$ cat config.mk
export PLATFORM = asap7
export DESIGN_NAME = mc_control_unit_flat
export DESIGN_NICKNAME = d
export VERILOG_FILES = /design/src/rtl/mc_control_unit_if.sv /design/src/rtl/mc_control_unit.sv /design/src/flat_wrapper.sv
export SDC_FILE = /design/constraint.sdc
export NUM_CORES = 1
export LEC_CHECK = 0
export BUFFER_PORTS_ARGS = -buffer_cell BUFx2_ASAP7_75t_R
export CORE_MARGIN = 1.2
export CORE_UTILIZATION = 35
export CORNER = BC
export DETAILED_ROUTE_END_ITERATION = 16
export GPL_TIMING_DRIVEN = 0
export SLEW_MARGIN = 25
export SYNTH_ARGS = -nofsm -noshare
export SYNTH_HDL_FRONTEND = slang
export SYNTH_SLANG_ARGS = --single-unit
export TNS_END_PERCENT = 100
$ cat constraint.sdc
# times in ps, capacitances in fF
create_clock -name clk -period 290 [get_ports clk]
set_clock_uncertainty 10 [all_clocks]
set_input_delay 29 -clock clk [delete_from_list [all_inputs] [get_ports clk]]
set_output_delay 29 -clock clk [all_outputs]
set_load 2 [all_outputs]
$ cat src/rtl/mc_control_unit_if.sv
// ---------------------------------------------------------------------------
// mc_control_unit_if
//   Bundles the signals exchanged between the multicycle control unit and the
//   datapath.
//
//   Signals:
//     opcode        [5:0]  instruction bits [31:26] from the instruction register
//     output_signal [15:0] control word, in the datapath's concatenation order
//     state         [3:0]  current control state encoding (debug)
//     instr_count   [W-1:0] retired-instruction counter
//     illegal_op           sticky undecodable-opcode flag
//
//   Modports:
//     master - control unit side (consumes opcode, drives everything else)
//     slave  - datapath / observer side
// ---------------------------------------------------------------------------
interface mc_control_unit_if #(
    parameter int unsigned INSTR_CNT_WIDTH = 32
);
    logic [5:0]                 opcode;
    logic [15:0]                output_signal;
    logic [3:0]                 state;
    logic [INSTR_CNT_WIDTH-1:0] instr_count;
    logic                       illegal_op;

    modport master (
        input  opcode,
        output output_signal,
        output state,
        output instr_count,
        output illegal_op
    );

    modport slave (
        output opcode,
        input  output_signal,
        input  state,
        input  instr_count,
        input  illegal_op
    );
endinterface

$ cat src/rtl/mc_control_unit.sv
// ---------------------------------------------------------------------------
// mc_control_unit
//   Multicycle control FSM. Sequences fetch, decode, execute, memory and
//   write-back steps from the instruction opcode and drives the 16-bit
//   datapath control word as a Moore function of the current state.
//
//   Ports:
//     clk    - system clock, rising edge
//     reset  - asynchronous, active-high reset
//     bus    - mc_control_unit_if.master (opcode in; output_signal, state,
//              instr_count, illegal_op out)
//
//   Control word order, MSB to LSB:
//     PCWriteCond, PCWrite, IorD, MemRead, MemWrite, MemtoReg, IRWrite,
//     PCSource[1:0], ALUOp[1:0], ALUSrcB[1:0], ALUSrcA, RegWrite, RegDst
//
//   Configuration:
//     MC_CTRL_ADDI_EN - when defined, opcode 001000 (ADDI) is decoded through
//                       ADDI_EX/ADDI_WB; otherwise it is an illegal opcode and
//                       encodings 10/11 behave as unused states.
// ---------------------------------------------------------------------------
module mc_control_unit #(
    parameter int unsigned INSTR_CNT_WIDTH = 32
) (
    input  logic               clk,
    input  logic               reset,
    mc_control_unit_if.master  bus
);

    typedef enum logic [3:0] {
        FETCH   = 4'd0,
        DECODE  = 4'd1,
        MEMADR  = 4'd2,
        MEMRD   = 4'd3,
        MEMWB   = 4'd4,
        MEMWR   = 4'd5,
        EXEC    = 4'd6,
        RWB     = 4'd7,
        BRANCH  = 4'd8,
        JUMP    = 4'd9,
        ADDI_EX = 4'd10,
        ADDI_WB = 4'd11
    } state_e;

    localparam logic [5:0] OP_RTYPE = 6'b000000;
    localparam logic [5:0] OP_LW    = 6'b100011;
    localparam logic [5:0] OP_SW    = 6'b101011;
    localparam logic [5:0] OP_BEQ   = 6'b000100;
    localparam logic [5:0] OP_J     = 6'b000010;
    localparam logic [5:0] OP_ADDI  = 6'b001000;

    state_e                     state_q, state_d;
    logic [INSTR_CNT_WIDTH-1:0] count_q;
    logic                       illegal_q, illegal_d;
    logic                       retire;

    // Control word fields
    logic       pc_write_cond, pc_write, i_or_d, mem_read, mem_write;
    logic       mem_to_reg, ir_write, alu_src_a, reg_write, reg_dst;
    logic [1:0] pc_source, alu_op, alu_src_b;
    logic [15:0] ctrl_word;

    // -----------------------------------------------------------------------
    // State, counter and sticky flag registers
    // -----------------------------------------------------------------------
    always_ff @(posedge clk or posedge reset) begin
        if (reset) begin
            state_q   <= FETCH;
            count_q   <= '0;
            illegal_q <= 1'b0;
        end else begin
            state_q   <= state_d;
            illegal_q <= illegal_d;
            if (retire) begin
                count_q <= count_q + 1'b1;  // wraps naturally
            end
        end
    end

    // -----------------------------------------------------------------------
    // Next-state logic
    // -----------------------------------------------------------------------
    always_comb begin
        state_d   = FETCH;
        illegal_d = illegal_q;
        retire    = 1'b0;
        case (state_q)
            FETCH:  state_d = DECODE;
            DECODE: begin
                case (bus.opcode)
                    OP_RTYPE:     state_d = EXEC;
                    OP_LW, OP_SW: state_d = MEMADR;
                    OP_BEQ:       state_d = BRANCH;
                    OP_J:         state_d = JUMP;
`ifdef MC_CTRL_ADDI_EN
                    OP_ADDI:      state_d = ADDI_EX;
`endif
                    default: begin
                        state_d   = FETCH;
                        illegal_d = 1'b1;
                    end
                endcase
            end
            // The instruction register holds opcode stable, so only SW needs
            // to be distinguished here; LW takes the read path.
            MEMADR: state_d = (bus.opcode == OP_SW) ? MEMWR : MEMRD;
            MEMRD:  state_d = MEMWB;
            EXEC:   state_d = RWB;
`ifdef MC_CTRL_ADDI_EN
            ADDI_EX: state_d = ADDI_WB;
            ADDI_WB: begin
                state_d = FETCH;
                retire  = 1'b1;
            end
`endif
            MEMWB, MEMWR, RWB, BRANCH, JUMP: begin
                state_d = FETCH;
                retire  = 1'b1;
            end
            default: state_d = FETCH;
        endcase
    end

    // -----------------------------------------------------------------------
    // Moore control word decode
    // -----------------------------------------------------------------------
    always_comb begin
        pc_write_cond = 1'b0;
        pc_write      = 1'b0;
        i_or_d        = 1'b0;
        mem_read      = 1'b0;
        mem_write     = 1'b0;
        mem_to_reg    = 1'b0;
        ir_write      = 1'b0;
        pc_source     = 2'b00;
        alu_op        = 2'b00;
        alu_src_b     = 2'b00;
        alu_src_a     = 1'b0;
        reg_write     = 1'b0;
        reg_dst       = 1'b0;
        case (state_q)
            FETCH: begin
                mem_read  = 1'b1;
                ir_write  = 1'b1;
                pc_write  = 1'b1;
                alu_src_b = 2'b01;
            end
            DECODE: alu_src_b = 2'b11;
            MEMADR: begin
                alu_src_a = 1'b1;
                alu_src_b = 2'b10;
            end
            MEMRD: begin
                mem_read = 1'b1;
                i_or_d   = 1'b1;
            end
            MEMWB: begin
                reg_write  = 1'b1;
                mem_to_reg = 1'b1;
            end
            MEMWR: begin
                mem_write = 1'b1;
                i_or_d    = 1'b1;
            end
            EXEC: begin
                alu_src_a = 1'b1;
                alu_op    = 2'b10;
            end
            RWB: begin
                reg_write = 1'b1;
                reg_dst   = 1'b1;
            end
            BRANCH: begin
                alu_src_a     = 1'b1;
                alu_op        = 2'b01;
                pc_write_cond = 1'b1;
                pc_source     = 2'b01;
            end
            JUMP: begin
                pc_write  = 1'b1;
                pc_source = 2'b10;
            end
`ifdef MC_CTRL_ADDI_EN
            ADDI_EX: begin
                alu_src_a = 1'b1;
                alu_src_b = 2'b10;
            end
            ADDI_WB: reg_write = 1'b1;
`endif
            default: ;
        endcase
    end

    assign ctrl_word = {pc_write_cond, pc_write, i_or_d, mem_read, mem_write,
                        mem_to_reg, ir_write, pc_source, alu_op, alu_src_b,
                        alu_src_a, reg_write, reg_dst};

    // Forced to zero combinationally during reset so no write-enable is seen
    // while reset is held, independent of the clock.
    assign bus.output_signal = reset ? '0 : ctrl_word;
    assign bus.state         = state_q;
    assign bus.instr_count   = count_q;
    assign bus.illegal_op    = illegal_q;

endmodule

$ cat src/flat_wrapper.sv
// flat-port wrapper written by rule: the top's interface ports become plain ports
module mc_control_unit_flat 
#(
    parameter int unsigned INSTR_CNT_WIDTH = 32
)
  (clk, reset, bus_opcode, bus_output_signal, bus_state, bus_instr_count, bus_illegal_op);
  mc_control_unit_if #(.INSTR_CNT_WIDTH(INSTR_CNT_WIDTH)) bus_i ();
  input  logic clk;
  input  logic reset;
  input wire logic [$bits(bus_i.opcode)-1:0] bus_opcode;
  output wire logic [$bits(bus_i.output_signal)-1:0] bus_output_signal;
  output wire logic [$bits(bus_i.state)-1:0] bus_state;
  output wire logic [$bits(bus_i.instr_count)-1:0] bus_instr_count;
  output wire logic [$bits(bus_i.illegal_op)-1:0] bus_illegal_op;
  assign bus_i.opcode = bus_opcode;
  assign bus_output_signal = bus_i.output_signal;
  assign bus_state = bus_i.state;
  assign bus_instr_count = bus_i.instr_count;
  assign bus_illegal_op = bus_i.illegal_op;
  mc_control_unit #(.INSTR_CNT_WIDTH(INSTR_CNT_WIDTH)) u_core (.clk(clk), .reset(reset), .bus(bus_i));
endmodule
* Word level (Yosys, flattened, before mapping) *
Cells that the tools add are included.

operators by class
  $add $sub $neg = 1
  equality and inequality tests = 13
  multiplexer cells = 18
  bitwise gates (word level) = 1
  reduce and logical (&&, ||, !) cells = 11

operator list
  operator                                        number
  adder 32 x 1 -> 32 bit (second input constant)  1
  case mux 4 bit (5 select lines)                 1
  == test 4 x 3 -> 1 bit (second input constant)  4
  two-way mux 16 bit                              1
  case mux 4 bit (4 select lines)                 1
  == test 6 bit (second input constant)           2
  two-way mux 1 bit                               11
  OR reduction 2 bit                              5
  OR reduction 5 bit                              2
  == test 4 x 2 -> 1 bit (second input constant)  2
  == test 4 bit (second input constant)           2
  case mux 2 bit (2 select lines)                 2
  == test 6 x 2 -> 1 bit (second input constant)  1
  == test 6 x 3 -> 1 bit (second input constant)  1
  logical NOT 6 bit                               1
  case mux 2 bit (3 select lines)                 1
  == test 4 x 1 -> 1 bit (second input constant)  1
  logical NOT 4 bit                               1
  two-way mux 3 bit                               1
  OR reduction 3 bit                              1
  AND reduction 2 bit                             1
  NOT 1 bit                                       1

storage, ports and cells
  register bits = 37
  bits of input ports = 8
  output and inout port bits = 53
  word-level logic and storage cells = 47

* Logic depth before layout (Yosys ltp) *
Gate-level depths: netlist of the first run.

  depth after elaboration = 4
  gate-level depth with buffers = 7
  depth with buffers taken out = 5

* Worst setup path after synthesis of the first run *
Ideal clock, no wire load.

  kind = input port to output port
  start point = input port reset
  end point = output port bus_output_signal[14]
  arrival = 198.3 ps
  data required time = 251.0 ps
  setup slack = 52.7 ps
  stages on the path = 4
  buffers on the path = 0
  path through = INVx1 AND2x2 AND3x1 AO21x1

between the ends
  longest elaborated chain between the ends = 1

RTL lines
  item                line                    source
  start: declaration  flat_wrapper.sv:9       input logic reset;
  two-way mux 16 bit  mc_control_unit.sv:200  assign bus.output_signal = reset ? '0 : ctrl_word;
  end: declaration    flat_wrapper.sv:11      output wire logic [$bits(bus_i.output_signal)-1:0] bus_output_signal;

Every way passes these cells.

* Worst setup path in the final report of the first run *
  start point = input port reset
  end point = output port bus_output_signal[10]

Same word-level chain as after synthesis.

==> key figures, run 1 <==
Timing
  • Fin crit share: 0.849
  • Period minus WS final: between 200 and 250 ps
  • Hold Fails Final Rpt: 0
  • Final Max Slew Viols: 0
  • RSZ-0062 raised after global routing: no
  • Final worst slack: between 40 and 50 ps
  • Final hold slack: 6.97 ps
  • Setup_tns: 0 ps
  • Worst slew pin tran: between 70 and 80 ps
  • Relative slew slack: 0.753
  • Fmax: 4060 MHz
  • Setup violators final: 0

CTS
  • Hold-fix buffers at CTS: 1
  • CTS root buf: BUFx2
  • Num CTS Buffers: 5
  • Max H-tree Level: 2
  • # Post-CTS Setup Buffers: 0
  • Clk slew on worst S/H paths: around 22 ps
  • Clk sinks: 37
  • Bufs on Longest Clock Path: 2
  • Resize count post-CTS: 0
  • Worst-Skew Late Latency: about 37 ps
  • CTS tree: done

Status
  • Status: finished clean

Setup path
  • Buffers and inverters on the worst path: 5
  • Critical path, cell by cell: BUFx2 -> BUFx2 -> INVx1 -> BUFx10 -> AND2x2 -> AND3x1 -> AND2x2 -> BUFx2
  • Setup Crit Path Kind: in2out
  • Worst EP required: approximately 250 ps
  • CP startpoint kind: primary input
  • Most common cell on crit path: BUFx2
  • WP data arrival: 207 ps
  • Setup crit end kind: output port
  • Top Family by Delay on Critical Path: buffers and inverters
  • Crit-path max cell delay: approximately 35 ps
  • Setup slack, reg-to-reg: ~57 ps
  • CP max-delay cell: INVx1
  • CP max FO: 16

Finish
  • Register area: around 14 um^2
  • Most frequent cells in the layout: BUFx2 (75), DFFASRHQNx1 (37), TIEHIx1 (37), INVx1 (34), XNOR2x2 (23)
  • Finished Cell Area: around 40 um^2
  • Post-route core utilization: 0.468
  • Ratio of cells with drive above 1 in the final layout: 0.390
  • Filler Cell Count: about 490
  • Nets: ~330
  • Antenna Cells: 0
  • Area Overhead vs Synth: 28.6%
  • Commonest non-fill, non-tap cell in the layout: BUFx2
  • Multi-input combinational cell area: approximately 15 um^2
  • Fin cells: roughly 400

Place
  • DP Area: slightly below 40 um^2
  • Pre-CTS setup slack: 55.3 ps
  • Post-DP HPWL: 503 um
  • GPL Wtd Cong: 0.545
  • Input/output buffers: 60
  • Placed insts: about 380

Synthesis
  • Mapped Avg Cell Area: roughly 0.14 um^2
  • Gate Count Post-Synth: roughly 220
  • Yosys reg bits: 37
  • Sequential area share after synthesis: 0.447
  • FFs w/ async S/R, synth: 1.00
  • Synth cell types: 27
  • Cell area after synthesis: ~31 um^2
  • Yosys warns: 1
  • Most used DFF post-synth: DFFASRHQNx1

Drt
  • Drt total wl: roughly 630 um
  • M3 WL: roughly 300 um
  • Drt drc: 0
  • WL per Instance: between 1.5 and 2 um
  • TritonRoute pass-1 iters: 3
  • Vias: 2,308
  • Antenna-violating nets left: 0
  • M4 routed WL: 51 um
  • DRT iter0 DRCs: 70
  • M2 wire length: approximately 230 um
  • DR vias/cell: just under 6

Global route
  • Vias in the first global route: 2,234
  • Largest net degree at the start of global routing: 17
  • GRT Total Usage: 0.0558
  • GRT overflow: 0
  • Global-route wire length before repair: slightly above 1000 um

Power and ir drop
  • Design Power: between 0.3 and 0.4 mW
  • Power Dens Cells: between 9000 and 10,000 nW/um^2
  • Clock Power Share: 0.258
  • Sequential group share of total power: 0.358
  • Pleak: 21.2 nW
  • NetSw: approximately 0.15 mW
  • Int Pwr: roughly 0.24 mW
  • Comb power frac: 0.384
  • Peak VDD IR: 3.33 mV
  • Net Sw Frac: 0.384

Floorplanning
  • CORE AREA: 86.3 um^2
  • Die Area: roughly 140 um^2
  • DIE WIDTH: between 10 and 15 um
  • Initial Util: 0.364
  • Io pins: slightly above 60
  • # rows: 34
  • Die H: ~12 um

Job
  • Max-cap viol count: 0

Min path
  • Worst min path class: in2reg
## cells in the mapped netlist, types with 3 or more instances
master       instances  area share
AOI21x1              3       0.011
OR4x1               21       0.068
INVx1               34       0.047
AND3x1              13       0.036
AND2x2               9       0.025
AND4x1               3      0.0098
BUFx2                8       0.019
DFFASRHQNx1         37        0.45
OR5x1                9       0.033
AO21x1               4       0.011
OAI21x1              5       0.019
XNOR2x2             23        0.12
OR3x1               13       0.036
NOR2x1               8       0.022
OA211x2              3       0.011
OR2x2                3      0.0084
XNOR2x1              6       0.033
INVx2                3      0.0056
## cells by family after synthesis
logic type                Yosys count  synth area share
AOI/OAI and AO/OA                  17            0.0595
xor gates and xnor gates           30             0.156
buffers and inverters              49            0.0836
DFF                                37             0.447
other                               1           0.00139
and+or+nand+nor                    83             0.252
## layer usage
| metal | share of wire | GRT usage |
|---|---|---|
| M6 | 0 | 0 |
| M3 | 0.47 | 0.111 |
| M4 | 0.081 | 0.0174 |
| M7 | 0 | 0 |
| M2 | 0.37 | 0.121 |
| M5 | 0.075 | 0.0245 |
## flip-flops by register name, indices dropped and copies added, names as in the netlist
register / count
u_core.bus.state: 4
u_core.bus.instr_count: 32
u_core.bus.illegal_op: 1
## final timing paths
check                      cells past startpoint                    endpoint                 startpoint
min in group asynchronous                      3  u_core.bus.instr_count[19]                      reset
min reg2reg                                    1       u_core.bus.illegal_op      u_core.bus.illegal_op
max in group asynchronous                      4   u_core.bus.instr_count[1]                      reset
max reg2reg                                    6  u_core.bus.instr_count[26]  u_core.bus.instr_count[0]
max                                            8       bus_output_signal[10]                      reset
min                                            3       u_core.bus.illegal_op              bus_opcode[1]
## cell type report
type | instances | share of cell area
buffer | 11 | 0.0217
clock buffer | 7 | 0.0152
inverter | 38 | 0.0434
multi-input combinational | 130 | 0.364
sequential | 37 | 0.348
tap | 68 | 0.0492
tie | 37 | 0.0401
timing repair buffer | 63 | 0.119
## tightest hold or removal path, stage by stage
cell	delay [ps]
BUFx2	14
AO21x1	17
OAI21x1	7
## power by group through the flow
stage,sequential [mW],clock [mW],combinational (mW)
after floorplan,0.145,0,0.114
after global placement,0.145,0,0.149
after detailed placement,0.145,0,0.152
after CTS,0.141,0.105,0.152
after global routing,0.142,0.109,0.159
final,0.141,0.102,0.151
Note: power is estimated with default switching activity, not from simulation.
==> run 2, diff against run 1 <==
==> constraint.sdc (replaced) <==
# times in ps, capacitances in fF
create_clock -name clk -period 240 [get_ports clk]
set_clock_uncertainty 10 [all_clocks]
set_input_delay 24 -clock clk [delete_from_list [all_inputs] [get_ports clk]]
set_output_delay 24 -clock clk [all_outputs]
set_load 2 [all_outputs]
==> run 2 against run 1 <==
- cell count rose by 0.51%
- sequential share of layout area fell by 0.15 points
- worst setup slack got worse by 32 ps
- utilization rose by 0.20 points
- final area rose by 0.43%
- clock power rose by 21%
- die area did not move
- via count rose by 1.4%
- critical path depth fell by 2
- highest routed layer unchanged
==> key figures, run 2 (synthesis results as in run 1) <==
Setup path
  • Crit-path max cell delay: 48 ps (+12 ps)
  • Worst EP required: 256 ps (+5 ps)
  • CP startpoint kind: register
  • Critical Path Start: u_core.bus.instr_count[1]
  • Setup Crit Path Kind: reg2reg
  • CP max FO: 10 (-6)
  • WP data arrival: 245 ps (+37 ps)
  • Critical path, cell by cell: NOR2x1 -> AND4x1 -> OAI21x1 -> BUFx3 -> OR5x1 -> XNOR2x2
  • CP max-delay cell: DFFASRHQNx1
  • Top Family by Delay on Critical Path: simple AND/OR/NAND/NOR gates
  • R2r startpoint: u_core.bus.instr_count[1]
  • Reg2reg end: u_core.bus.instr_count[26]
  • Setup slack, reg-to-reg: 11 ps (-45 ps)
  • Setup crit end kind: register
  • Buffers and inverters on the worst path: 1 (-4)
  • R2R depth: 6 (unchanged)
  • Crit path depth: 6 (-2)

Timing
  • Relative slew slack: 0.838 (+0.0857)
  • Setup violators final: 0 (unchanged)
  • Hold Fails Final Rpt: 0 (unchanged)
  • Fin crit share: 0.952
  • Final hold slack: 1.97 ps (-5.00 ps)
  • Period minus WS final: 229 ps
  • RSZ-0062 raised after global routing: no
  • Worst slew pin tran: 51.7 ps (-27.4 ps)
  • Final Max Slew Viols: 0 (unchanged)
  • Fmax: around 4400 MHz

Power and ir drop
  • Pleak: 21.3 nW (+0.62%)
  • Power Dens Cells: 11,900 nW/um^2 (+22%)
  • Peak VDD IR: 4.48 mV (+35%)

Drt
  • Drt drc: 0 (unchanged)
  • M3 WL: 298 um (+1.0%)
  • TritonRoute pass-1 iters: 3 (unchanged)
  • M4 routed WL: 48 um (-5.9%)
  • DR vias/cell: 5.95 (+0.87%)
  • WL per Instance: 1.61 um (+0.13%)
  • Vias: 2,340 (+1.4%)
  • M2 wire length: 236 um (+1.3%)
  • Uppermost routed layer: M5
  • DRT iter0 DRCs: 71 (+1.4%)
  • Drt total wl: 631 um (+0.64%)
  • Antenna-violating nets left: 0 (unchanged)

Global route
  • Vias in the first global route: 2,234 (unchanged)
  • Largest net degree at the start of global routing: 17 (unchanged)
  • Global-route wire length before repair: 1010 um (unchanged)
  • GRT Total Usage: 0.0558 (unchanged)
  • GRT overflow: 0 (unchanged)

Finish
  • Ratio of cells with drive above 1 in the final layout: 0.397 (+0.00683)
  • Filler Cell Count: 491 (-0.20%)
  • Post-route core utilization: 0.470 (+0.00203)
  • Max reg flops: 32 (unchanged)
  • Most frequent cells in the layout: BUFx2 (76), DFFASRHQNx1 (37), TIEHIx1 (37), INVx1 (33), XNOR2x2 (23)
  • Antenna Cells: 0 (unchanged)
  • Commonest non-fill, non-tap cell in the layout: BUFx2
  • Nets: 333 (+0.60%)
  • Area Overhead vs Synth: 29.1%
  • Finished Cell Area: 40.5 um^2 (+0.43%)

Min path
  • Hold depth: 3 (unchanged)
  • Worst min path class: in2reg
  • Hold Path End: u_core.bus.illegal_op
  • Worst hold path startpoint: bus_opcode[1]

Floorplanning
  • # rows: 34 (unchanged)
  • Initial Util: 0.364 (unchanged)
  • CORE AREA: 86.3 um^2 (unchanged)
  • Die H: 11.9 um (unchanged)
  • Io pins: 61 (unchanged)
  • Die Area: 141 um^2 (unchanged)
  • DIE WIDTH: 11.9 um (unchanged)

CTS
  • Bufs on Longest Clock Path: 2 (unchanged)
  • Worst-Skew Late Latency: 37 ps (about the same)
  • Clk slew on worst S/H paths: 22 ps (about the same)
  • CTS root buf: BUFx2
  • Max H-tree Level: 2 (unchanged)
  • CTS tree: done
  • Num CTS Buffers: 5 (unchanged)
  • Clk sinks: 37 (unchanged)

Status
  • Status: finished clean

Place
  • Input/output buffers: 60 (unchanged)
  • Post-DP HPWL: 503 um (unchanged)
  • GPL Wtd Cong: 0.545 (unchanged)
  • DP Area: 39.7 um^2 (unchanged)

Job
  • Max-cap viol count: 0 (unchanged)
## run 2: worst register-to-register path, stage delays in order (launching register included)
cell and delay [ps]:
DFFASRHQNx1 48, NOR2x1 22, AND4x1 29, OAI21x1 23
BUFx3 29, OR5x1 35, XNOR2x2 22
## run 2: final cells by class
type	instances	area [um^2]	share of cell area
flip-flops and latches	37	14.0	0.346
repair buffers	65	4.96	0.122
plain buffers	11	0.875	0.0216
inverters	38	1.76	0.0435
well taps	68	1.98	0.0489
tie cells	37	1.62	0.0399
multi-input cells	130	14.7	0.362
clock buffers	7	0.612	0.0151
## run 2: repair_timing
item	CTS	global route
setup endpoints to repair	0	5
gates resized for setup	0	1
setup buffers	0	1
hold buffers	1	1
endpoints found under the hold margin	10	10
## run 2: worst max path at each step
stage | endpoint
CTS | bus_output_signal[10]
global route | u_core.bus.instr_count[26]
detailed placement | u_core.bus.instr_count[26]
floorplan | bus_output_signal[14]
global placement | bus_output_signal[9]
finish | u_core.bus.instr_count[26]
## run 2: power breakdown
group | switching, mW | total [mW] | internal [mW]
sequential | 0.00945 | 0.169 | 0.160
clock | 0.0706 | 0.123 | 0.0521
combinational | 0.104 | 0.190 | 0.0855
## run 2: metal layers
layer / vias up / track usage
M7: - / 0
M6: 0 / 0
M5: 0 / 0.0245
M4: 47 / 0.0174
M3: 125 / 0.111
M2: 1271 / 0.121
M1: 897 / -
## run 2: per-stage QoR
stage | setup TNS (ps) | total power [mW] | instances | setup WS [ps]
2_1_floorplan | 0 | 0.312 | 253 | 12.7
3_3_place_gp | -302 | 0.356 | 381 | -38.3
3_5_place_dp | 0 | 0.359 | 383 | 9.26
4_1_cts | 0 | 0.481 | 391 | 3.21
5_1_grt | 0 | 0.501 | 393 | 4.65
6_report | 0 | 0.481 | 393 | 11.5
==> run 3, diff against run 2 <==
--- a/config.mk
+++ b/config.mk
@@ -11,6 +11,8 @@
 export CORNER = BC
 export DETAILED_ROUTE_END_ITERATION = 16
 export GPL_TIMING_DRIVEN = 0
+export PLACE_DENSITY = 0.55
+export SETUP_SLACK_MARGIN = 30.0
 export SLEW_MARGIN = 25
 export SYNTH_ARGS = -nofsm -noshare
 export SYNTH_HDL_FRONTEND = slang
==> run 3 against run 2 <==
- non-clock buffer count up 19
- final area is 7.1% higher
- worst setup slack improved by 17 ps
==> key figures, run 3 (synthesis results as in run 1) <==
Timing
  • RSZ-0062 raised after global routing: yes
  • Period minus WS final: 211 ps (-17.0 ps)
  • Fin crit share: 0.881 (-0.0710)
  • Setup violators final: 0 (unchanged)
  • Relative slew slack: 0.728 (-0.110)
  • Fmax: 4730 MHz (+8.1%)
  • Final Max Slew Viols: 0 (unchanged)
  • Setup_tns: 0 ps (unchanged)
  • Worst slew pin tran: 86.9 ps (+35.2 ps)
  • Hold Fails Final Rpt: 0 (unchanged)

Min path
  • Worst min path class: in2async

Power and ir drop
  • Sequential group share of total power: 0.319 (-0.032)
  • Clock Power Share: 0.232 (-0.023)
  • Net Sw Frac: 0.373 (-0.00958)
  • NetSw: 0.198 mW (+7.4%)
  • Design Power: 0.531 mW (+10%)
  • Comb power frac: 0.449 (+0.055)
  • Power Dens Cells: 12,200 nW/um^2 (+2.9%)
  • Pleak: 25.8 nW (+21%)
  • Peak VDD IR: 5.58 mV (+24%)
  • Int Pwr: 0.333 mW (+12%)

Setup path
  • Setup Crit Path Kind: reg2reg
  • WP data arrival: 227 ps (-18 ps)
  • R2r startpoint: u_core.bus.instr_count[18]
  • Top Family by Delay on Critical Path: simple AND/OR/NAND/NOR gates
  • Setup slack, reg-to-reg: 29 ps (+17 ps)
  • Crit-path max cell delay: 49 ps (+2 ps)
  • CP max-delay cell: DFFASRHQNx1
  • CP startpoint kind: register
  • CP max FO: 3 (-7)
  • Critical path, cell by cell: OR5x1 -> OR4x1 -> OR5x1 -> OR3x1 -> XNOR2x2
  • R2R depth: 5 (-1)
  • Worst EP required: 255 ps (about the same)
  • Reg2reg end: u_core.bus.instr_count[31]
  • Buffers and inverters on the worst path: 0 (-1)
  • Setup crit end kind: register
  • Most common cell on crit path: OR5x1

Drt
  • Vias: 2,393 (+2.3%)
  • Antenna-violating nets left: 0 (unchanged)
  • DR vias/cell: 5.81 (-2.5%)
  • WL per Instance: 1.60 um (-0.38%)
  • DRT iter0 DRCs: 65 (-8.5%)
  • M3 WL: 305 um (+2.3%)
  • M2 wire length: 256 um (+8.5%)
  • TritonRoute pass-1 iters: 4 (+1)
  • Drt total wl: 659 um (+4.4%)
  • Drt drc: 0 (unchanged)
  • M4 routed WL: 50 um (+4.2%)

CTS
  • CTS tree: done
  • Worst-Skew Late Latency: 38 ps (about the same)
  • Max H-tree Level: 2 (unchanged)
  • Bufs on Longest Clock Path: 2 (unchanged)
  • CTS root buf: BUFx2
  • Clk sinks: 37 (unchanged)
  • Num CTS Buffers: 5 (unchanged)
  • Clk slew on worst S/H paths: 24 ps (about the same)

Global route
  • Largest net degree at the start of global routing: 41 (+24)
  • GRT overflow: 0 (unchanged)
  • Vias in the first global route: 2,288 (+2.4%)
  • GRT Total Usage: 0.0578 (+0.00199)
  • Global-route wire length before repair: 1050 um (+3.3%)

Job
  • Max-cap viol count: 0 (unchanged)

Finish
  • Multi-input combinational cell area: 15.4 um^2 (+4.9%)
  • Register area: 14.0 um^2 (unchanged)
  • Most frequent cells in the layout: BUFx2 (62), DFFASRHQNx1 (37), TIEHIx1 (37), INVx1 (32), BUFx3 (31)
  • Ratio of cells with drive above 1 in the final layout: 0.448 (+0.0508)
  • Finished Cell Area: 43.4 um^2 (+7.1%)
  • Commonest non-fill, non-tap cell in the layout: BUFx2
  • Antenna Cells: 0 (unchanged)
  • Area Overhead vs Synth: 38.3%
  • Max reg flops: 32 (unchanged)
  • Filler Cell Count: 483 (-1.6%)
  • Nets: 352 (+5.7%)

Status
  • Status: finished clean

Place
  • Post-DP HPWL: 491 um (-2.4%)
  • GPL Wtd Cong: 0.534 (-2.0%)
  • DP Area: 39.3 um^2 (-0.85%)
  • Input/output buffers: 60 (unchanged)

Floorplanning
  • Io pins: 61 (unchanged)
  • Die Area: 141 um^2 (unchanged)
  • Initial Util: 0.364 (unchanged)
  • CORE AREA: 86.3 um^2 (unchanged)
  • DIE WIDTH: 11.9 um (unchanged)
  • # rows: 34 (unchanged)
  • Die H: 11.9 um (unchanged)
==> run 3: repair_timing <==
| item | in CTS | in global routing |
|---|---|---|
| setup buffers | 14 | 8 |
| hold buffers | 2 | 0 |
| cloned | 0 | 0 |
| pin swaps | 10 | 19 |
| gates resized for setup | 16 | 24 |
| hold endpoints to repair | 38 | 0 |
| setup endpoints to repair | 30 | 34 |
==> run 3: per-layer routing <==
metal	global-route usage	vias to the layer above	part of all wire
M7	0	-	0
M6	0	0	0
M5	0.0245	0	0.070
M4	0.0182	47	0.076
M3	0.114	134	0.46
M2	0.126	1278	0.39
M1	-	934	-
==> run 3: metrics by stage <==
| step | hold WS [ps] | utilization | instances | setup slack (ps) |
|---|---|---|---|---|
| after global placement | 26.9 | 0.456 | 381 | 10.7 |
| after global routing | 4.84 | 0.503 | 412 | 23.9 |
| after detailed placement | 27.8 | 0.456 | 381 | 10.6 |
| after CTS | 4.80 | 0.486 | 404 | 25.2 |
| after floorplan | 23.6 | - | 253 | 27.1 |
| final | 5.62 | 0.503 | 412 | 28.5 |
==> run 3: power by group through the flow <==
stage          Sequential (mW)  Clock, mW  Combinational [mW]
2_1_floorplan            0.175          0               0.138
3_3_place_gp             0.175          0               0.181
3_5_place_dp             0.176          0               0.181
4_1_cts                  0.169      0.127               0.214
5_1_grt                  0.170      0.135               0.249
6_report                 0.169      0.123               0.238
==> run 3: worst max-delay path by stage <==
stage,startpoint,end,slack (ps),cells after the start
global placement,u_core.bus.instr_count[0],u_core.bus.instr_count[26],11,6
CTS,u_core.bus.instr_count[6],u_core.bus.instr_count[26],25,5
floorplan,u_core.bus.instr_count[0],u_core.bus.instr_count[26],27,6
global route,u_core.bus.state[3],bus_output_signal[14],24,5
finish,u_core.bus.instr_count[18],u_core.bus.instr_count[31],29,5
detailed placement,u_core.bus.instr_count[0],u_core.bus.instr_count[26],11,6
==> run 3: worst register-to-register path, stage delays in order, from the launching register on <==
cell and delay (ps):
DFFASRHQNx1 49, OR5x1 39, OR4x1 30, OR5x1 29
OR3x1 21, XNOR2x2 21
==> run 3: cell type report <==
cell class,instances,share of cell area
Multi-Input combinational cell,130,0.355
Sequential cell,37,0.323
Timing Repair Buffer,84,0.158
Tap cell,68,0.0457
Inverter,38,0.0413
Tie cell,37,0.0373
Buffer,11,0.0252
Clock buffer,7,0.0141
